[src/rtl/cube_mem_pkg.sv]
`default_nettype none
// ============================================================================
//  Package   : cube_mem_pkg
//  Purpose   : Shared types and constants for the cube result-memory reader.
//              - state_t     : reader FSM state encoding
//              - c_BASE_ADDR : first word of the cube datapath result window
//              - c_COUNT     : number of words in that window
//              - c_CSUM_ADDR : all-ones address tag for the checksum beat
//  Revision  : 1.0  initial release
// ============================================================================
package cube_mem_pkg;

  typedef enum logic [2:0] {
    IDLE = 3'd0,
    REQ  = 3'd1,
    CAP  = 3'd2,
    SEND = 3'd3,
    FIN  = 3'd4,
    CSUM = 3'd5
  } state_t;

  // The cube datapath writes its results into data memory words 20..30.
  localparam int c_BASE_ADDR = 20;
  localparam int c_COUNT     = 11;

  // Wide enough for any practical address width; sliced down by the user.
  localparam logic [31:0] c_CSUM_ADDR = '1;

endpackage
`default_nettype wire

[src/rtl/cube_mem_reader.sv]
`default_nettype none
// ============================================================================
//  Module    : cube_mem_reader
//  Purpose   : On a start pulse, reads COUNT consecutive words starting at
//              BASE_ADDR through a synchronous (1-cycle latency) read port
//              and emits each as an {addr, data} beat on a valid/ready
//              stream. One beat every 3 cycles at full downstream rate.
//  Option    : CUBE_MEM_READER_CSUM_EN - when defined, one extra beat with
//              out_addr = all-ones and out_data = sum of the data words
//              (mod 2**DATA_W) follows the data beats and carries out_last.
//  Ports     : clk, rst_n              clock, async active-low reset
//              start, busy, done       dump request / in-progress / finished
//              mem_re, mem_addr,
//              mem_rdata               synchronous memory read port
//              out_valid, out_ready,
//              out_addr, out_data,
//              out_last                output beat stream
//  Revision  : 1.0  initial release
// ============================================================================
module cube_mem_reader
  import cube_mem_pkg::*;
#(
  parameter int ADDR_W    = 8,
  parameter int DATA_W    = 8,
  parameter int BASE_ADDR = c_BASE_ADDR,
  parameter int COUNT     = c_COUNT
) (
  input  logic              clk,
  input  logic              rst_n,
  input  logic              start,
  output logic              busy,
  output logic              done,
  output logic              mem_re,
  output logic [ADDR_W-1:0] mem_addr,
  input  logic [DATA_W-1:0] mem_rdata,
  output logic              out_valid,
  input  logic              out_ready,
  output logic [ADDR_W-1:0] out_addr,
  output logic [DATA_W-1:0] out_data,
  output logic              out_last
);

  localparam int                  c_IDX_W    = $clog2(COUNT + 1);
  localparam logic [c_IDX_W-1:0]  c_LAST_IDX = c_IDX_W'(COUNT - 1);
  localparam logic [ADDR_W-1:0]   c_BASE     = ADDR_W'(BASE_ADDR);

  if (COUNT < 1) begin : g_count_chk
    $error("cube_mem_reader: COUNT must be at least 1");
  end

  state_t             r_state;
  logic [c_IDX_W-1:0] r_idx;
  logic               w_at_last;
  logic [ADDR_W-1:0]  w_next_addr;

  assign w_at_last   = (r_idx == c_LAST_IDX);
  // Only used while r_idx < COUNT-1, so the parameter range rules out wrap.
  assign w_next_addr = c_BASE + ADDR_W'(r_idx + 1'b1);

`ifdef CUBE_MEM_READER_CSUM_EN
  localparam logic [ADDR_W-1:0] c_CSUM_OUT_ADDR = c_CSUM_ADDR[ADDR_W-1:0];
  logic [DATA_W-1:0] r_sum;
`endif

  always_ff @(posedge clk or negedge rst_n) begin
    if (!rst_n) begin
      r_state   <= IDLE;
      r_idx     <= '0;
      busy      <= 1'b0;
      done      <= 1'b0;
      mem_re    <= 1'b0;
      mem_addr  <= '0;
      out_valid <= 1'b0;
      out_addr  <= '0;
      out_data  <= '0;
      out_last  <= 1'b0;
`ifdef CUBE_MEM_READER_CSUM_EN
      r_sum     <= '0;
`endif
    end else begin
      done <= 1'b0;
      case (r_state)
        IDLE: begin
          if (start) begin
            // Read request is registered here so mem_re is high in REQ.
            r_idx    <= '0;
            busy     <= 1'b1;
            mem_re   <= 1'b1;
            mem_addr <= c_BASE;
            r_state  <= REQ;
`ifdef CUBE_MEM_READER_CSUM_EN
            r_sum    <= '0;
`endif
          end
        end

        REQ: begin
          mem_re  <= 1'b0;
          r_state <= CAP;
        end

        CAP: begin
          out_data  <= mem_rdata;
          out_addr  <= mem_addr;
          out_valid <= 1'b1;
`ifdef CUBE_MEM_READER_CSUM_EN
          out_last  <= 1'b0;
          r_sum     <= r_sum + mem_rdata;
`else
          out_last  <= w_at_last;
`endif
          r_state   <= SEND;
        end

        SEND: begin
          if (out_ready) begin
            out_valid <= 1'b0;
            if (w_at_last) begin
`ifdef CUBE_MEM_READER_CSUM_EN
              // Checksum beat follows immediately; r_sum already holds the
              // last word captured in CAP.
              out_valid <= 1'b1;
              out_addr  <= c_CSUM_OUT_ADDR;
              out_data  <= r_sum;
              out_last  <= 1'b1;
              r_state   <= CSUM;
`else
              done      <= 1'b1;
              busy      <= 1'b0;
              r_state   <= FIN;
`endif
            end else begin
              r_idx    <= r_idx + 1'b1;
              mem_re   <= 1'b1;
              mem_addr <= w_next_addr;
              r_state  <= REQ;
            end
          end
        end

`ifdef CUBE_MEM_READER_CSUM_EN
        CSUM: begin
          if (out_ready) begin
            out_valid <= 1'b0;
            done      <= 1'b1;
            busy      <= 1'b0;
            r_state   <= FIN;
          end
        end
`endif

        FIN: begin
          // start is deliberately not looked at here.
          r_state <= IDLE;
        end

        default: begin
          r_state <= IDLE;
        end
      endcase
    end
  end

endmodule
`default_nettype wire
[config.mk]
export PLATFORM = ihp-sg13g2
export DESIGN_NAME = cube_mem_reader
export DESIGN_NICKNAME = d
export VERILOG_FILES = /design/src/rtl/cube_mem_pkg.sv /design/src/rtl/cube_mem_reader.sv
export SDC_FILE = /design/constraint.sdc
export NUM_CORES = 1
export LEC_CHECK = 0
export ABC_AREA = 1
export BUFFER_PORTS_ARGS = -buffer_cell sg13g2_buf_4
export CAP_MARGIN = 20
export CORE_MARGIN = 20
export CORE_UTILIZATION = 58
export CTS_BUF_LIST = sg13g2_buf_4
export CTS_CLUSTER_SIZE = 4
export DETAILED_ROUTE_END_ITERATION = 10
export PLACE_DENSITY = 0.95
export SYNTH_ARGS = -nofsm -noshare
export SYNTH_HDL_FRONTEND = slang
export SYNTH_SLANG_ARGS = --single-unit
[constraint.sdc]
create_clock -name clk -period 2.16 [get_ports clk]
set_clock_uncertainty 0.1 [all_clocks]
set_input_delay 0.216 -clock clk [delete_from_list [all_inputs] [get_ports clk]]
set_output_delay 0.216 -clock clk [all_outputs]
set_load 0.05 [all_outputs]
==> metrics.yaml, run 1 <==
cts_max_level: 3
dominantRegCellSynth: "dfrbpq_1"
drv_fanout: 0
core_um2: 3950
wl_mm: 5.50
crit_arrival_ns: 1.33
cts_made_buffers: 9
pwr_density_cell_nw_per_um2: 773
drtIter0Drc: 122
critPathCaptureType: "register"
overflow: 0
yosys.area.top_type_share: 0.591
cp.required_ns: 2.15
synth_most_common_cell: "dfrbpq_1"
fin_ws_ns: 0.822
timing.critical_path.cells: "nand3_1, nor2_2, inv_2, nand3_1, buf_1, nand2_1, nand2_1"
rr_startpoint: "r_state[0]$_DFFE_PN0P_"
wl_per_cell_um: 28.5
grt_pass1_wl_mm: 8.24
tapCellCount: 0
dr_wl_metal3_mm: 2.18
setup_viol_count_final: 0
critical_path_class: "reg -> reg"
critPathTopFamily: "simple AND/OR/NAND/NOR gates"
grt_max_degree: 9
ant_nets: 0
layout_min_cycle_time_ns: 1.34
fillers: 126
via_count: 1188
postPlaceCellArea_um2: 3000
root_buffer: "buf_4"
dr.pass1.iters: 4
hold_buffers: 0
synth-seq-area-share: 0.591
metal4_length_um: 359
max_freq_ghz: 0.747
hp-class: "in -> async"
stdcell_area_um2: 3150
via_per_inst: 6.16
hpwlAfterDp_mm: 4.39
slowest_delay_ns: 0.27
path_max_fanout: 8
multi_input_area_um2: 827
place_ws_ns: 0.875
critPathBufInv: 2
drc: 0
wl_metal2_mm: 2.95
cp_slowest_cell: "nand3_1"
path_clk_slew_ns: 0.04
rsz0062_at_grt: "false"
postCtsSetupBuffers: 0
grt_pass1_vias: 1121
relSlewSlack: 0.872
netlist_area_um2: 2490
ys_warn_count: 1
io_buffer_count: 36
dieArea_um2: 11100
nets: 205
start_util: 0.630
clk_latency_ns: 0.21
p_leak_nw: 81.2
synth_top_cell_by_area: "dfrbpq_1"
setup_tns_ns: 0
dieHeight_um: 105
fin_util: 0.797
highest_layer: "Metal5"
place_congestion: 0.490
clockBufferDepth: 2
syn_to_final_growth_pct: 26.6
drv_slew: 0
crit_start: "r_state[0]$_DFFE_PN0P_"
worstSetupStartpointType: "register"
syn_inst: 145
cts_sinks: 30
cts_resized: 0
synth_common_cells: "dfrbpq_1, nand2_1, nor2_1"
grt_usage: 0.0727
ys_seq_elements: 30
antenna_found_initial: 0
synth_area_per_cell_um2: 17.1
outcome: "completed"
timing.final.crit_share: 0.619
hold_viol_final: 0
die_w_um: 105
rows: 16
final-seq-area_um2: 1470
ys_top_cells_by_area: "dfrbpq_1, mux2_1, nand2_1"
ir_drop_mv: 2.13
drive_gt1_frac: 0.254
maxCapViolCount: 0
yosysUniqueCellTypes: 19
pin_count: 41
cts_tree: "done"
tightest_slew_ns: 0.321
power.total_w: 0.00243
n_antenna_cell: 0
[through the flow]
step	std cells	hold slack, ns
floorplan	148	0.165
global placement	182	0.180
detailed placement	182	0.184
CTS	193	0.0828
global route	193	0.0692
finish	193	0.0884
[metal layers]
metal	vias to the layer above	track usage
Metal1	578	-
Metal2	537	0.204
Metal3	71	0.0989
Metal4	2	0.00223
Metal5	-	0
[final timing paths]
kind / endpoint / slack [ns] / depth (start not counted)
max in group asynchronous: r_state[0]$_DFFE_PN0P_ / 1.33 / 3
setup / recovery: r_idx[3]$_DFFE_PN0P_ / 0.82 / 7
min in group clk: out_data[3]$_DFFE_PN0P_ / 0.10 / 2
setup reg to reg: r_idx[3]$_DFFE_PN0P_ / 0.82 / 7
hold reg to reg: mem_re$_DFFE_PN0P_ / 0.20 / 2
hold / removal: out_addr[2]$_DFFE_PN0P_ / 0.09 / 1
[sequential cells by signal, summed over array words and instances, names as in the netlist]
name	cells
busy	1
done	1
mem_addr	4
mem_re	1
out_addr	6
out_data	8
out_last	1
out_valid	1
r_idx	4
r_state	3
[worst reg2reg max path: stages, from the launching register on]
cell,delay [ns]
dfrbpq_1,0.23
nand3_1,0.27
nor2_2,0.17
inv_2,0.08
nand3_1,0.07
buf_1,0.16
nand2_1,0.09
nand2_1,0.04
[placed cells by master, fill, tap and decap left out, types with 4 or more instances in the layout]
master | netlist | layout
nor2_1 | 17 | 17
buf_4 | 1 | 45
a21oi_1 | 7 | 7
mux2_1 | 12 | 12
dfrbpq_1 | 30 | 30
buf_1 | 6 | 7
nand2_1 | 27 | 27
inv_1 | 16 | 18
nand3_1 | 16 | 16
tielo | 1 | 4
[report_power, final]
group / internal (W) / switching [W] / total (W)
clock: 0.000155 / 0.000129 / 0.000283
sequential: 0.00106 / 0.000105 / 0.00116
combinational: 0.000363 / 0.000627 / 0.000990
total: 0.00157 / 0.000860 / 0.00243
[layout make-up]
| type | instances | area share |
|---|---|---|
| clock inverter | 2 | 0.00346 |
| timing repair buffer | 43 | 0.182 |
| multi-input combinational | 87 | 0.263 |
| sequential | 30 | 0.467 |
| clock buffer | 9 | 0.0415 |
| inverter | 18 | 0.0334 |
| tie | 4 | 0.00923 |
[kinds of logic after synthesis]
logic type	count (synthesis)	share of synthesized area
buffers and inverters	27	0.0730
XOR/XNOR	1	0.00584
flip-flops	30	0.591
AND/OR/NAND/NOR	65	0.207
other	1	0.00292
AO/OA/AOI/OAI	9	0.0328
multiplexers	12	0.0876
(Power assumes the default switching activity.)
==> run 2: changes to the inputs <==
Settings changed: CORE_UTILIZATION 58 to 53, PLACE_DENSITY 0.95 to 0.91.
Clock period 2.16 ns to 1.25 ns, I/O delays scaled along.
==> metrics.yaml, run 2 (same netlist as run 1, synthesis figures left out) <==
outcome: "completed"
place_congestion: 0.567
hp-class: "in -> reg"
critPathCaptureType: "register"
largest_register_ffs: 8
drv_fanout: 0
slowest_delay_ns: 0.19
cts_made_buffers: 9
p_int_w: 0.00277
grt_pass1_vias: 1123
maxCapViolCount: 0
layout_common_cells: "buf_4, dfrbpq_1, nand2_1"
drv_slew: 0
crit_arrival_ns: 1.18
n_antenna_cell: 0
path_clk_slew_ns: 0.04
cts_tree: "done"
final_common_cell: "buf_4"
io_buffer_count: 36
critPathBufInv: 3
dr.pass1.iters: 4
wl_mm: 5.83
start_util: 0.568
path_max_fanout: 8
rr_startpoint: "r_idx[3]$_DFFE_PN0P_"
tapCellCount: 0
max_freq_ghz: 0.841
cts_sinks: 30
core_um2: 4380
combPwrFrac: 0.414
hold_viol_final: 0
cts_max_level: 3
dieArea_um2: 11800
cpMostUsedCell: "nand2_1"
top_register: "out_data"
cp.required_ns: 1.24
pwr_density_cell_nw_per_um2: 1320
seqPwrFrac: 0.467
layout_min_cycle_time_ns: 1.19
grt_max_degree: 9
critical_path_class: "reg -> reg"
worstHoldStart: "mem_rdata[1]"
dieHeight_um: 108
r2r_setup_slack_ns: 0.06
tightest_slew_ns: 0.234
clockBufferDepth: 2
p_sw_w: 0.00156
r2r_end: "mem_addr[4]$_DFFE_PN0P_"
worstSetupStartpointType: "register"
critPathTopFamily: "simple AND/OR/NAND/NOR gates"
timing.critical_path.cells: "inv_1, nor2_1, nand2_2, nor2_2, inv_2, nand3_1, buf_2, nand2_1, nand2_1"
wl_per_cell_um: 28.9
clk_latency_ns: 0.21
via_count: 1226
swShare: 0.361
rows: 17
drc: 0
nets: 214
cp_slowest_cell: "dfrbpq_1"
timing.final.crit_share: 0.951
hold_end: "out_data[1]$_DFFE_PN0P_"
min_path_cells: 2
setup_tns_ns: 0
grt_usage: 0.0591
reg_top3: "out_data (8), out_addr (6)"
syn_to_final_growth_pct: 32.1
pin_count: 41
power.share.clock: 0.119
antenna_found_initial: 0
ir_drop_mv: 8.60
hpwlAfterDp_mm: 3.81
grt_pass1_wl_mm: 7.55
root_buffer: "buf_4"
setup_viol_count_final: 0
drive_gt1_frac: 0.282
drtIter0Drc: 66
p_leak_nw: 101
overflow: 0
die_w_um: 108
via_per_inst: 6.07
reg2reg_depth: 9
relSlewSlack: 0.907
ant_nets: 0
fin_util: 0.750
run 2: area by class of cell:
class	count	area, um2
Clock inverter	2	10.9
Tie cell	4	29.0
Fill cell	153	1100
Inverter	18	105
Sequential cell	30	1470
Multi-Input combinational cell	87	842
Timing Repair Buffer	52	693
Clock buffer	9	131
run 2: worst reg2reg max path: cells and delay by family, from the launching register on:
kind                   cells  stage delay [ns]
AND/OR/NAND/NOR            6             0.49
flip-flops                 1             0.19
buffers and inverters      3             0.29
run 2: worst max path at each step:
stage	start	end	slack, ns	cells after the start
floorplan	r_state[0]$_DFFE_PN0P_	mem_addr[2]$_DFFE_PN0P_	0.21	7
global placement	r_idx[1]$_DFFE_PN0P_	mem_addr[4]$_DFFE_PN0P_	0.15	9
detailed placement	r_state[2]$_DFFE_PN0P_	mem_addr[4]$_DFFE_PN0P_	0.08	8
CTS	r_state[2]$_DFFE_PN0P_	mem_addr[4]$_DFFE_PN0P_	0.06	8
global route	r_idx[3]$_DFFE_PN0P_	mem_addr[2]$_DFFE_PN0P_	-0.04	9
finish	r_idx[3]$_DFFE_PN0P_	mem_addr[4]$_DFFE_PN0P_	0.06	9
run 2: routing by layer:
| layer | up-vias | GRT usage | wire length [um] |
|---|---|---|---|
| Metal5 | - | 0 | 0 |
| Metal4 | 0 | 0 | 192 |
| Metal3 | 31 | 0.0914 | 2530 |
| Metal2 | 601 | 0.153 | 3110 |
| Metal1 | 594 | - | - |
run 2: per-stage QoR:
step / setup WS, ns / area, um2 / power (W) / instances / hold WS (ns)
after floorplan: 0.212 / 2510 / 0.00309 / 148 / 0.122
after global placement: 0.147 / 3030 / 0.00363 / 185 / 0.178
after detailed placement: 0.0825 / 3030 / 0.00369 / 185 / 0.184
after CTS: 0.0622 / 3170 / 0.00419 / 196 / 0.00358
after global routing: -0.0420 / 3280 / 0.00449 / 202 / -0.00134
final: 0.0614 / 3280 / 0.00433 / 202 / 0.0106
run 2: timing repair:
action,in CTS,in global routing
setup buffers,0,1
hold buffers,0,5
endpoints found under the hold margin,0,5
endpoints found under the setup margin,0,8
resized for setup,0,6
run 2: power groups by stage:
stage / Clock [W] / Sequential [W] / Combinational (W)
global route: 0.000545 / 0.00205 / 0.00190
global placement: 0 / 0.00198 / 0.00164
detailed placement: 0 / 0.00201 / 0.00168
finish: 0.000513 / 0.00202 / 0.00179
CTS: 0.000497 / 0.00200 / 0.00170
floorplan: 0 / 0.00245 / 0.000645
==> run 3: changes to the inputs <==
--- a/config.mk
+++ b/config.mk
@@ -7,7 +7,9 @@
 export LEC_CHECK = 0
-export ABC_AREA = 1
+export ABC_AREA = 0
 export BUFFER_PORTS_ARGS = -buffer_cell sg13g2_buf_4
 export CAP_MARGIN = 20
+export CELL_PAD_IN_SITES_DETAIL_PLACEMENT = 1
+export CELL_PAD_IN_SITES_GLOBAL_PLACEMENT = 2
 export CORE_MARGIN = 20
-export CORE_UTILIZATION = 53
+export CORE_UTILIZATION = 36
 export CTS_BUF_LIST = sg13g2_buf_4
--- a/constraint.sdc
+++ b/constraint.sdc
@@ -4,2 +4,2 @@
 set_output_delay 0.125 -clock clk [all_outputs]
-set_load 0.05 [all_outputs]
+set_load 0.01 [all_outputs]
==> metrics.yaml, run 3 <==
outcome: "completed"
dieArea_um2: 15200
yosysUniqueCellTypes: 28
layout_min_cycle_time_ns: 1.11
power.total_w: 0.00389
rsz0062_at_grt: "false"
setup_tns_ns: 0
drtIter0Drc: 70
io_buffer_count: 36
clockBufferDepth: 2
dr.pass1.iters: 4
hpwlAfterDp_mm: 3.81
ys_warn_count: 1
p_leak_nw: 214
metal4_length_um: 58
via_count: 1030
yosys.area.top_type_share: 0.591
grt_pass1_wl_mm: 7.64
ys_seq_elements: 30
postPlaceCellArea_um2: 3020
dominantRegCellSynth: "dfrbpq_1"
netlist_area_um2: 2490
drc: 0
syn_inst: 121
drv_slew: 0
ir_drop_mv: 3.21
path_clk_slew_ns: 0.04
maxCapViolCount: 0
dr_wl_metal3_mm: 2.29
dieHeight_um: 123
cts_max_level: 3
wl_mm: 4.81
ys_top_cells_by_area: "dfrbpq_1, mux2_1, o21ai_1"
tightest_slew_ns: 0.222
overflow: 0
drv_fanout: 0
relSlewSlack: 0.911
syn_to_final_growth_pct: 31.6
setup_viol_count_final: 0
max_freq_ghz: 0.904
pin_count: 41
cts_resized: 0
top_register: "out_data"
clk_latency_ns: 0.21
synth-seq-area-share: 0.591
timing.final.crit_share: 0.885
nets: 190
grt_pass1_vias: 1116
synth_area_per_cell_um2: 20.5
largest_register_ffs: 8
hp-class: "in -> reg"
cts_made_buffers: 9
stdcell_area_um2: 3270
place_congestion: 0.557
drive_gt1_frac: 0.315
hold_viol_final: 0
rows: 21
grt_usage: 0.0461
antenna_found_initial: 0
path_max_fanout: 8
wl_per_cell_um: 27.0
crit_arrival_ns: 1.08
cts_sinks: 30
core_um2: 6550
critPathCaptureType: "register"
ant_nets: 0
layout_common_cells: "buf_4, dfrbpq_1, mux2_1"
worstSetupStartpointType: "register"
die_w_um: 123
root_buffer: "buf_4"
cp.required_ns: 1.23
tapCellCount: 0
pwr_density_cell_nw_per_um2: 1190
synth_most_common_cell: "dfrbpq_1"
synth_common_cells: "dfrbpq_1, mux2_1, inv_1"
cts_tree: "done"
via_per_inst: 5.79
n_antenna_cell: 0
grt_max_degree: 9
reg_top3: "out_data (8), out_addr (6)"
critical_path_class: "reg -> reg"
final_common_cell: "buf_4"
synth_top_cell_by_area: "dfrbpq_1"
fin_util: 0.499
start_util: 0.379
wl_metal2_mm: 2.47
-- run 3: metrics by stage --
stage | instances | hold slack (ns) | setup slack, ns
floorplan | 124 | 0.122 | 0.253
global placement | 160 | 0.194 | 0.177
detailed placement | 160 | 0.203 | 0.143
CTS | 174 | 0.00135 | 0.137
global route | 178 | 0.00197 | 0.0362
finish | 178 | 0.0143 | 0.143
-- run 3: final timing paths --
| check | start | slack, ns | to | cells past startpoint |
|---|---|---|---|---|
| setup reg to reg | r_state[0]$_DFFE_PN0P_ | 0.14 | r_idx[2]$_DFFE_PN0P_ | 5 |
| max in group asynchronous | rst_n | 0.39 | out_data[7]$_DFFE_PN0P_ | 3 |
| min in group asynchronous | rst_n | 0.37 | out_data[0]$_DFFE_PN0P_ | 2 |
| hold / removal | mem_rdata[2] | 0.01 | out_data[2]$_DFFE_PN0P_ | 2 |
| hold reg to reg | out_valid$_DFFE_PN0P_ | 0.21 | out_valid$_DFFE_PN0P_ | 2 |
| setup / recovery | r_state[0]$_DFFE_PN0P_ | 0.14 | r_idx[2]$_DFFE_PN0P_ | 5 |
-- run 3: metal layers --
| layer | track usage | share of wire | vias up |
|---|---|---|---|
| Metal1 | - | - | 545 |
| Metal5 | 0 | 0 | - |
| Metal2 | 0.110 | 0.51 | 476 |
| Metal4 | 0 | 0.012 | 0 |
| Metal3 | 0.0784 | 0.48 | 9 |
-- run 3: final cells by class --
type                    count  area, um2
multi-input cells          71        856
clock buffers               9        131
flip-flops and latches     30       1470
tie cells                   4       29.0
inverters                  10       54.4
clock inverters             2       10.9
repair buffers             52        720
fillers                   429       3280
-- run 3: repair_timing --
item	CTS	global route
hold buffers	3	4
setup buffers	0	0
hold endpoints to repair	4	4
-- run 3: power by group --
part	internal, W	switching (W)
Clock	0.000268	0.000228
Sequential	0.00185	0.000197
Combinational	0.000785	0.000556
Total	0.00291	0.000980
-- run 3: cell families after synthesis --
group                     share of synthesized area
and+or+nand+nor                               0.138
DFF                                           0.591
buffers and inverters                        0.0613
muxes                                         0.132
AOI/OAI and AO/OA                            0.0686
xor gates and xnor gates                    0.00584
other                                       0.00292
-- run 3: critical path: stages (launching register included) --
cell and delay [ns]:
dfrbpq_1 0.27, nand3b_1 0.12, buf_1 0.15, nor4_1 0.18
a22oi_1 0.10, o21ai_1 0.06
